==> config.mk <==
export PLATFORM = ihp-sg13g2
export DESIGN_NAME = ccc_lock_reset_gen
export DESIGN_NICKNAME = d
export VERILOG_FILES = /design/src/rtl/ccc_rst_pkg.sv /design/src/rtl/ccc_lock_reset_gen_sync_bit.sv /design/src/rtl/ccc_lock_reset_gen.sv
export SDC_FILE = /design/constraint.sdc
export NUM_CORES = 1
export LEC_CHECK = 0
export BUFFER_PORTS_ARGS = -buffer_cell sg13g2_buf_2
export CORE_MARGIN = 25
export CORE_UTILIZATION = 55
export CTS_BUF_LIST = sg13g2_buf_8 sg13g2_buf_16
export DETAILED_ROUTE_END_ITERATION = 7
export GPL_TIMING_DRIVEN = 0
export HOLD_SLACK_MARGIN = 0.06
export MAX_ROUTING_LAYER = Metal4
export PLACE_DENSITY = 0.77
export SYNTH_ARGS = -nofsm -noshare
export SYNTH_HDL_FRONTEND = slang
export SYNTH_HIERARCHICAL = 1
export SYNTH_SLANG_ARGS = --single-unit
export TNS_END_PERCENT = 50
==> constraint.sdc <==
create_clock -name CLK -period 1.1 [get_ports CLK]
set_input_delay 0.33 -clock CLK [delete_from_list [all_inputs] [get_ports CLK]]
set_output_delay 0.33 -clock CLK [all_outputs]
set_load 0.01 [all_outputs]
==> src/rtl/ccc_rst_pkg.sv <==
// ---------------------------------------------------------------------------
// ccc_rst_pkg
// Shared definitions for the CCC lock-qualified reset generator:
//   - rst_state_t : 2-bit FSM state type (WAIT_LOCK=0, FILTER=1, HOLD=2, RUN=3)
//   - DEF_*       : default parameter values for ccc_lock_reset_gen
//   - clog2 / cnt_width : width helpers for the shared phase counter
// ---------------------------------------------------------------------------
package ccc_rst_pkg;

  typedef enum logic [1:0] {
    ST_WAIT_LOCK = 2'd0,
    ST_FILTER    = 2'd1,
    ST_HOLD      = 2'd2,
    ST_RUN       = 2'd3
  } rst_state_t;

  localparam int DEF_SYNC_STAGES        = 2;
  localparam int DEF_LOCK_FILTER_CYCLES = 1024;
  localparam int DEF_RESET_HOLD_CYCLES  = 16;
  localparam int DEF_LOSS_CNT_W         = 8;

  function automatic int clog2(input int value);
    int r;
    r = 0;
    while ((1 << r) < value) r = r + 1;
    return r;
  endfunction

  // One counter serves both the filter and hold phases, so it is sized for
  // the longer of the two; never narrower than one bit so that windows of
  // length 1 still produce a legal vector.
  function automatic int cnt_width(input int filt_cycles, input int hold_cycles);
    int m;
    int w;
    m = (filt_cycles > hold_cycles) ? filt_cycles : hold_cycles;
    w = clog2(m);
    return (w < 1) ? 1 : w;
  endfunction

endpackage

==> src/rtl/ccc_lock_reset_gen_sync_bit.sv <==
// ---------------------------------------------------------------------------
// sync_bit
// N-stage single-bit synchroniser with asynchronous active-high clear.
//   clk : destination clock
//   clr : asynchronous clear, active-high; forces every stage to 0
//   d   : asynchronous input bit
//   q   : synchronised output (last stage)
// STAGES must be at least 2.
// ---------------------------------------------------------------------------
module sync_bit #(
  parameter int STAGES = 2
) (
  input  logic clk,
  input  logic clr,
  input  logic d,
  output logic q
);

  logic [STAGES-1:0] sync_q;

  always_ff @(posedge clk or posedge clr) begin
    if (clr) begin
      sync_q <= '0;
    end else begin
      sync_q <= {sync_q[STAGES-2:0], d};
    end
  end

  assign q = sync_q[STAGES-1];

endmodule

==> src/rtl/ccc_lock_reset_gen.sv <==
// ---------------------------------------------------------------------------
// ccc_lock_reset_gen
// Qualified system reset generator sitting behind the fabric CCC/PLL.
// SYS_RESET asserts at once on RESET or (after synchronisation) on loss of
// LOCK, and is released synchronously only once LOCK has been stable for
// LOCK_FILTER_CYCLES followed by RESET_HOLD_CYCLES.
//
// Ports:
//   CLK           : CCC GL0, the only clock
//   RESET         : external reset, asynchronous, active-high
//   LOCK          : CCC lock flag, asynchronous to CLK
//   SYS_RESET     : qualified reset, active-high (async assert, sync release)
//   READY         : high while in RUN (complement of SYS_RESET outside RESET)
//   READY_PULSE   : single-cycle pulse on entry to RUN
//   LOCK_LOSS_CNT : saturating count of RUN -> WAIT_LOCK exits
//   STATE         : current FSM state, for debug
//
// Parameter legal ranges: SYNC_STAGES 2..4, LOCK_FILTER_CYCLES >= 1,
// RESET_HOLD_CYCLES >= 1, LOSS_CNT_W >= 1.
// ---------------------------------------------------------------------------
module ccc_lock_reset_gen
  import ccc_rst_pkg::*;
#(
  parameter int SYNC_STAGES        = DEF_SYNC_STAGES,
  parameter int LOCK_FILTER_CYCLES = DEF_LOCK_FILTER_CYCLES,
  parameter int RESET_HOLD_CYCLES  = DEF_RESET_HOLD_CYCLES,
  parameter int LOSS_CNT_W         = DEF_LOSS_CNT_W
) (
  input  logic                  CLK,
  input  logic                  RESET,
  input  logic                  LOCK,
  output logic                  SYS_RESET,
  output logic                  READY,
  output logic                  READY_PULSE,
  output logic [LOSS_CNT_W-1:0] LOCK_LOSS_CNT,
  output logic [1:0]            STATE
);

  localparam int CNT_W = cnt_width(LOCK_FILTER_CYCLES, RESET_HOLD_CYCLES);
  localparam logic [CNT_W-1:0] FILT_LAST = CNT_W'(LOCK_FILTER_CYCLES - 1);
  localparam logic [CNT_W-1:0] HOLD_LAST = CNT_W'(RESET_HOLD_CYCLES - 1);

  rst_state_t       state;
  logic [CNT_W-1:0] cnt;
  logic             lock_s;

  // Loss counter sticks at all-ones rather than wrapping, so a flapping PLL
  // cannot masquerade as a quiet one.
  function automatic logic [LOSS_CNT_W-1:0] sat_inc(input logic [LOSS_CNT_W-1:0] v);
    return (&v) ? v : v + 1'b1;
  endfunction

  // --- LOCK synchronisation: lock_s is the only form of LOCK used below ---
  sync_bit #(
    .STAGES (SYNC_STAGES)
  ) u_lock_sync (
    .clk (CLK),
    .clr (RESET),
    .d   (LOCK),
    .q   (lock_s)
  );

  // --- Qualification FSM with registered outputs ---
  // Any drop of lock_s before RUN sends the FSM back to WAIT_LOCK, which
  // restarts the filter window from zero on the next high sample.
  always_ff @(posedge CLK or posedge RESET) begin
    if (RESET) begin
      state         <= ST_WAIT_LOCK;
      cnt           <= '0;
      SYS_RESET     <= 1'b1;
      READY         <= 1'b0;
      READY_PULSE   <= 1'b0;
      LOCK_LOSS_CNT <= '0;
    end else begin
      READY_PULSE <= 1'b0;
      case (state)
        ST_WAIT_LOCK: begin
          if (lock_s) begin
            state <= ST_FILTER;
            cnt   <= '0;
          end
        end
        ST_FILTER: begin
          if (!lock_s) begin
            state <= ST_WAIT_LOCK;
          end else if (cnt == FILT_LAST) begin
            state <= ST_HOLD;
            cnt   <= '0;
          end else begin
            cnt <= cnt + 1'b1;
          end
        end
        ST_HOLD: begin
          // Losing lock here is a failed bring-up, not a loss from RUN,
          // so the loss counter is left alone.
          if (!lock_s) begin
            state <= ST_WAIT_LOCK;
          end else if (cnt == HOLD_LAST) begin
            state       <= ST_RUN;
            SYS_RESET   <= 1'b0;
            READY       <= 1'b1;
            READY_PULSE <= 1'b1;
          end else begin
            cnt <= cnt + 1'b1;
          end
        end
        ST_RUN: begin
          if (!lock_s) begin
            state         <= ST_WAIT_LOCK;
            SYS_RESET     <= 1'b1;
            READY         <= 1'b0;
            LOCK_LOSS_CNT <= sat_inc(LOCK_LOSS_CNT);
          end
        end
        default: begin
          state     <= ST_WAIT_LOCK;
          SYS_RESET <= 1'b1;
          READY     <= 1'b0;
        end
      endcase
    end
  end

  assign STATE = state;

endmodule
-- After elaboration in Yosys (flattened, before gate mapping)
Index checks and enable logic that the tools add are counted.
- flip-flop bits (word level): 25
- latch bits: 0
- RAM bits: 0
- ROM bits: 0
- bits of input ports: 3
- output and inout port bits: 13
- word-level logic and storage cells: 56
- memories kept: 0
- add/subtract/negate cells: 2
- $mul: 0
- div/mod/pow operators: 0
- order comparisons: 0
- eq/ne operators: 13
- shift operators: 0
- multiplexer cells: 24
- bitwise logic cells: 2
- reduce and logical (&&, ||, !) cells: 8
- operators with widths (cell ; count):
    $mux 10 ; 5
    $pmux 10 s3 ; 1
    $mux 2 ; 6
    $add 10x1->10 const B ; 1
    $eq 10x10->1 const B ; 1
    $eq 10x4->1 const B ; 1
    $mux 1 ; 9
    $add 8x1->8 const B ; 1
    $pmux 2 s4 ; 1
    $reduce_and 4->1 ; 2
    $reduce_and 8->1 ; 1
    $ne 2x1->1 const B ; 3
    $ne 2x2->1 const B ; 3
    $ne 3x3->1 const B ; 2
    $reduce_and 5->1 ; 1
    $eq 2x2->1 const B ; 2
    $pmux 1 s2 ; 2
    $reduce_and 3->1 ; 1
    $reduce_bool 3->1 ; 1
    $eq 2x1->1 const B ; 1
    $logic_not 2->1 ; 1
    $not 1->1 ; 2
    $reduce_bool 2->1 ; 1

-- Longest topological paths before layout
Gate-level depths: netlist (run 1).
- word-level depth: 4
- mapped depth: 6
- gate-level depth less buffers: 4

-- Hierarchy
The synthesis (run 1) kept the hierarchy.
- modules (own cells, without submodules) (module ; times used ; cells an instance ; area an instance (sq um) ; sequential area each (sq um)):
    ccc_lock_reset_gen ; 1 ; 146 ; 2275.2 ; 1126.7
    sync_bit ; 1 ; 3 ; 105.2 ; 98.0

-- Worst setup path before layout (run 1)
Ideal clock, no wire load.
- path kind: reg2reg
- start: reg state[0], in the netlist STATE[0]
- end: reg LOCK_LOSS_CNT[6]
- arrival: 0.853 ns
- data required time: 0.978 ns
- setup slack: 0.125 ns
- stages on the path, launching flop included: 5
- buffers on the path: 0
- period minus slack after synthesis: 0.975 ns
- path through: dfrbpq_1 -> and2_1 -> nand4_1 -> nor2_1 -> mux2_1
- cells in the longest elaborated chain, start to end: 2
- ends and longest elaborated chain (element ; RTL line ; text):
    start: declaration ; ccc_lock_reset_gen.sv:43 ; rst_state_t state;
    start signal: assignment ; ccc_lock_reset_gen.sv:68 ; state <= ST_WAIT_LOCK;
    start signal: assignment ; ccc_lock_reset_gen.sv:79 ; state <= ST_FILTER;
    start signal: assignment ; ccc_lock_reset_gen.sv:85 ; state <= ST_WAIT_LOCK;
    $eq 2x2->1 ; ccc_lock_reset_gen.sv:76 ; case (state)
    $reduce_and 3->1 (no source line) ; - ;
    end signal: assignment ; ccc_lock_reset_gen.sv:112 ; LOCK_LOSS_CNT <= sat_inc(LOCK_LOSS_CNT);
    end: declaration ; ccc_lock_reset_gen.sv:35 ; output logic [LOSS_CNT_W-1:0] LOCK_LOSS_CNT,
Every way passes these cells.
A chain may end at the register's enable or synchronous reset.

-- Worst setup path in the final report (run 1)
- start: reg cnt[8]
- end: reg cnt[2]
- cells in the longest elaborated chain, start to end: 4
- elaborated cells between the ends (all ways): 7
- those cells by class: 3 x eq/ne; 3 x mux; 1 x reduce/logical
- ends and longest elaborated chain (element ; RTL line ; text):
    start: declaration ; ccc_lock_reset_gen.sv:44 ; logic [CNT_W-1:0] cnt;
    start signal: assignment ; ccc_lock_reset_gen.sv:90 ; cnt <= cnt + 1'b1;
    start signal: assignment ; ccc_lock_reset_gen.sv:104 ; cnt <= cnt + 1'b1;
    $eq 10x10->1 ; ccc_lock_reset_gen.sv:86 ; end else if (cnt == FILT_LAST) begin
    $mux 10 ; ccc_lock_reset_gen.sv:86 ;
    $mux 10 ; ccc_lock_reset_gen.sv:84 ; if (!lock_s) begin
    $pmux 10 s3 ; ccc_lock_reset_gen.sv:76 ;
Parallel ways exist; a longest one is shown, timed or not. The select of a mux whose other input is x is not followed.

==> flow_summary.toml, run 1 <==
[cells_and_area]
stdcell_count = 185
multi_input_area_um2 = 1070
area_delta_synth_final_pct = 17.3
fin_util_pct = 66.6
antenna_cells = 0
seqCellArea_um2 = 1230
fin_area_um2 = 2790
nFillCells = 211
finalNetCount = 187
final_layout_size_suffix_gt1_share_pct = 19.5

[routing]
final_antenna_net_count = 0
wl_metal3_um = 1750
metal4_length_um = 239
drtIter0Drc = 106
vias_per_cell = 6.28
firstDrtPassIters = 4
wirelength_metal2_um = 2420
drc = 0
via_count = 1162
wire_per_inst_um = 23.9
routed_wl_um = 4410

[placement]
gp_congestion = 0.590
dp_cells = 171
dp_hpwl_um = 3310
port_buffers = 15
placed_cell_area_um2 = 2570

[sta]
hold_viol_final = 0
fmax_mhz = 956
drv_fanout = 0
tightest_slew_ns = 0.237
whs_ns = 0.194
max_slew_margin_pct = 90.6
tns_ns = 0
skew_ns = 0.00494
min_period_ns = 1.05
setup_viol = 0
final.period_utilization_pct = 95.1
rsz0062_at_grt = "yes"
slew_violations = 0

[setup_path]
crit_type = "flip-flop to flip-flop"
crit_arrival_ns = 1.04
cp-end-kind = "flip-flop"
crit_required_ns = 1.09
critPathMaxFanout = 6
start_kind = "flip-flop"

[yosys]
yosysSeqAreaShare_pct = 51.4
synth-seq-cells = 25
syn_nets = 152
syn_avg_cell_area_um2 = 16.0
yosys_warnings = 4
synth.cell_area_um2 = 2380
yosys.cell_types.count = 27
syn_inst = 149
synth-main-ff-cell = "dfrbpq_1"

[clock_tree]
clk_pin_slew_ns = 0.03
clock_path_buffers = 2
htreeDepth = 2
cts_num_sinks = 25
clkLatencyLatePin_ns = 0.14
cts_made_buffers = 5
hold_buffers = 0
cts_tree = "done"
cts-root-buf = "buf_8"

[floorplan]
start_util_pct = 56.7
die_width_um = 116
num_rows = 17
die-height_um = 116
coreArea_um2 = 4190
dieArea_um2 = 13400
nWellTaps = 0
pin_count = 16

[pwr]
power_density_nw_per_um2 = 703
p_leak_nw = 102
peakVddDrop_v = 0.00740

[status]
outcome = "complete, no violations"

[global_route]
grt_max_degree = 9
grt_antenna_before_repair = 0
grt_pass1_wl_um = 7300
grt_remaining_overflow = 0
grt_usage_pct = 6.52
grt_pass1_vias = 1163

[job]
drv_cap = 0

[hold_path]
hp-class = "flip-flop to flip-flop"
[kinds of logic (layout without fill, tap and decap cells)]
family | count (synthesis) | in the layout | synth area share (%)
buf+inv | 16 | 52 | 4.50
compound gates | 38 | 38 | 16.1
simple gates | 65 | 65 | 24.6
xor+xnor | 3 | 3 | 1.83
flops | 25 | 25 | 51.4
mux | 2 | 2 | 1.52
[critical path, cell delays in order (launching register included)]
cell and delay, ns:
dfrbpq_2 0.20, or4_1 0.23, nor3_2 0.16, nand2_2 0.12, a221oi_1 0.17
[layer usage]
layer / track usage, % / vias to the layer above / share of wire [%]
Metal1: - / 616 / -
Metal2: 12.2 / 506 / 55
Metal3: 6.63 / 40 / 40
Metal4: 0.680 / 0 / 5.4
Metal5: - / - / 0
[Yosys cell counts (2+ instances only)]
cell type   n  area share (%)
a21oi_1    18             6.9
a221oi_1    6             3.7
and2_1      5             1.9
and3_1      4             2.1
and4_1      2             1.2
buf_1       2            0.61
buf_2       4             1.5
dfrbpq_1   25              51
inv_1       9             2.1
mux2_1      2             1.5
nand2_1    15             4.6
nand2b_1    6             2.3
nand3_1     4             1.5
nand4_1     4             1.8
nor2_1     13             4.0
nor2b_1     3             1.1
nor3_1      5             1.9
o21ai_1    12             4.6
xor2_1      2             1.2
[where the power goes]
part	switching [W]	internal (W)	total, W
registers	0.0000200	0.00127	0.00129
clock network	0.000218	0.000344	0.000561
logic	0.0000669	0.0000464	0.000113
total	0.000304	0.00166	0.00196
[what timing repair did]
item / in CTS / in global routing
pin swaps: 2 / 7
setup buffers: 0 / 7
setup endpoints to repair: 9 / 17
resized for setup: 3 / 8
[state kept, by name, indices dropped and copies added, names as in the netlist]
name	cells
READY_PULSE	1
u_lock_sync/sync_q	2
cnt	10
STATE	2
READY	1
SYS_RESET	1
LOCK_LOSS_CNT	8
[worst paths after layout]
check                                           startpoint                              end  slack [ns]  depth (start not counted)
max in group asynchronous                            RESET                READY$_DFFE_PP0P_        0.12                          4
min                        u_lock_sync/sync_q[0]$_DFF_PP0_  u_lock_sync/sync_q[1]$_DFF_PP0_        0.19                          0
max                                     cnt[8]$_DFFE_PP0P_               cnt[2]$_DFFE_PP0P_        0.05                          4
min in group asynchronous                            RESET  u_lock_sync/sync_q[0]$_DFF_PP0_        0.39                          2
max reg2reg                             cnt[8]$_DFFE_PP0P_               cnt[2]$_DFFE_PP0P_        0.05                          4
min reg2reg                u_lock_sync/sync_q[0]$_DFF_PP0_  u_lock_sync/sync_q[1]$_DFF_PP0_        0.19                          0
[final cells by class]
cell class | instances | area share (%)
Clock buffer | 5 | 4.22
Clock inverter | 3 | 0.585
Timing Repair Buffer | 29 | 9.29
Sequential cell | 25 | 43.9
Multi-Input combinational cell | 108 | 38.5
Inverter | 10 | 2.01
Buffer | 5 | 1.49
[cell usage in the layout (no fill, tap or decap), types with 2 or more instances in the layout]
cell type and count:
o21ai_1 12, xor2_1 2, buf_2 21, mux2_1 2, nand3_1 4, inv_1 12
and2_1 5, nand2b_1 6, and3_1 4, nor2_1 11, nor3_2 2, and4_1 2
nor2_2 2, nor3_1 4, nand2_1 14, nand4_1 4, nor2b_2 2, a21oi_1 18
buf_8 6, dfrbpq_1 24, buf_1 12, a221oi_1 6
[metrics by stage]
stage | setup slack, ns | total power [W]
5_1_grt | -0.00982 | 0.00202
3_3_place_gp | -0.0527 | 0.00138
2_1_floorplan | 0.125 | 0.00136
3_5_place_dp | -0.0257 | 0.00140
4_1_cts | 0.00133 | 0.00196
6_report | 0.0536 | 0.00196
No activity file was read; power rests on OpenSTA's default activity.
==> inputs of run 2 (changes only) <==
- BUFFER_PORTS_ARGS: -buffer_cell sg13g2_buf_2 -> not set
- DONT_BUFFER_PORTS: not set -> 1
- PLACE_DENSITY: 0.77 -> 0.72
==> run 2 against run 1 <==
Compared with the run above:
- worst setup slack better by 0.013 ns
- global-route usage is 0.062 points lower
- register-to-register slack hardly changed
- clock-buffer cell count stayed put
- clock skew is 0.0026 ns lower
- via count is 0.26% lower
- critical path depth stayed put
- worst hold slack better by 0.0028 ns
- critical endpoint is now READY$_DFFE_PP0P_
==> flow_summary.toml, run 2 (synthesis results as in run 1) <==
[status]
outcome = "complete, no violations"

[cells_and_area]
layout_commonest_cell = "dfrbpq_1"
largest_reg_flops = 10
area_delta_synth_final_pct = 11.1
final_layout_size_suffix_gt1_share_pct = 11.3
fin_util_pct = 63.1
top_regs = "cnt (10), LOCK_LOSS_CNT (8)"
final_cell_mix = "dfrbpq_1 (23), a21oi_1 (18), nand2_1 (14)"
stdcell_count = 168
nFillCells = 198
antenna_cells = 0
regMostFlops = "cnt"
finalNetCount = 170

[setup_path]
crit_required_ns = 1.11
start_kind = "flip-flop"
crit_arrival_ns = 1.05
cp-end-kind = "flip-flop"
r2r_cells = 4
rr_endpoint = "READY$_DFFE_PP0P_"
reg2reg_slack_ns = 0.07
critPathMaxFanout = 5
crit_type = "flip-flop to flip-flop"
r2r_start = "cnt[6]$_DFFE_PP0P_"

[floorplan]
pin_count = 16
start_util_pct = 56.7
die_width_um = 116
die-height_um = 116
dieArea_um2 = 13400
nWellTaps = 0
coreArea_um2 = 4190
num_rows = 17

[clock_tree]
cts_tree = "done"
cts_num_sinks = 25
cts-root-buf = "buf_8"
htreeDepth = 2
clkLatencyLatePin_ns = 0.14
clock_path_buffers = 2
cts_made_buffers = 5
clk_pin_slew_ns = 0.03

[pwr]
p_leak_nw = 115
peakVddDrop_v = 0.00798
power_density_nw_per_um2 = 743

[routing]
drc = 0
vias_per_cell = 6.90
firstDrtPassIters = 4
drtIter0Drc = 125
via_count = 1159
routed_wl_um = 4430
final_antenna_net_count = 0
wire_per_inst_um = 26.4

[sta]
tightest_slew_ns = 0.232
min_period_ns = 1.03
fmax_mhz = 968
slew_violations = 0
skew_ns = 0.00232
max_slew_margin_pct = 90.7
drv_fanout = 0
setup_viol = 0
hold_viol_final = 0
final.period_utilization_pct = 93.9

[placement]
dp_cells = 156
port_buffers = 0
gp_congestion = 0.573
dp_hpwl_um = 3220

[hold_path]
hold_path_depth = 0
min_to = "u_lock_sync/sync_q[1]$_DFF_PP0_"
hp-class = "flip-flop to flip-flop"
min_from = "u_lock_sync/sync_q[0]$_DFF_PP0_"

[job]
drv_cap = 0

[global_route]
grt_pass1_wl_um = 7140
grt_usage_pct = 6.46
grt_antenna_before_repair = 0
grt_max_degree = 9
grt_remaining_overflow = 0
grt_pass1_vias = 1103
-- run 2: worst max-delay path by stage --
stage                               startpoint                            to  slack [ns]  depth (start not counted)
after detailed placement  STATE[0]$_DFFE_PP0P_  LOCK_LOSS_CNT[6]$_DFFE_PP0P_       -0.08                          4
after global placement    STATE[0]$_DFFE_PP0P_  LOCK_LOSS_CNT[6]$_DFFE_PP0P_      -0.008                          4
after CTS                   cnt[0]$_DFFE_PP0P_            cnt[7]$_DFFE_PP0P_        0.01                          7
after floorplan           STATE[0]$_DFFE_PP0P_  LOCK_LOSS_CNT[6]$_DFFE_PP0P_        0.13                          4
after global routing        cnt[0]$_DFFE_PP0P_            cnt[7]$_DFFE_PP0P_      -0.005                          6
final                       cnt[6]$_DFFE_PP0P_             READY$_DFFE_PP0P_        0.07                          4
-- run 2: metal layers --
layer,vias up,track usage (%),part of all wire [%],wire length [um]
Metal2,532,12.3,52,2320
Metal3,43,6.87,43,1900
Metal5,-,-,0,0
Metal4,0,0.136,4.6,202
Metal1,584,-,-,-
-- run 2: report_power, final --
part	switching, W	internal (W)	total (W)
Combinational	0.0000619	0.0000438	0.000106
Clock	0.000225	0.000344	0.000569
Sequential	0.0000211	0.00127	0.00129
Total	0.000308	0.00166	0.00196
-- run 2: stage by stage --
step	power (W)	setup WS, ns	area, um2	TNS, ns	hold WS, ns
6_report	0.00196	0.0666	2650	0	0.197
3_3_place_gp	0.00138	-0.00811	2380	-0.00811	0.186
2_1_floorplan	0.00136	0.125	2380	0	0.184
3_5_place_dp	0.00139	-0.0793	2430	-0.229	0.191
4_1_cts	0.00196	0.0133	2590	0	0.199
5_1_grt	0.00202	-0.00474	2650	-0.00474	0.203
-- run 2: what timing repair did --
item | in CTS | in global routing
gates resized for setup | 3 | 9
endpoints found under the setup margin | 14 | 16
pin swaps | 1 | 5
cloned | 0 | 0
setup buffers | 2 | 3
hold buffers | 0 | 0
-- run 2: worst max-delay path, cell delays in order, from the launching register on --
cell and delay (ns):
dfrbpq_1 0.20, or4_1 0.25, nor3_2 0.15, nand4_1 0.23, o21ai_1 0.07
-- run 2: area by class of cell --
type	count	area [um2]	area share (%)
plain buffers	5	56.2	2.13
clock buffers	5	118	4.46
clock inverters	3	16.3	0.617
inverters	10	56.2	2.13
multi-input cells	108	1060	40.2
flip-flops and latches	25	1230	46.4
repair buffers	12	107	4.05
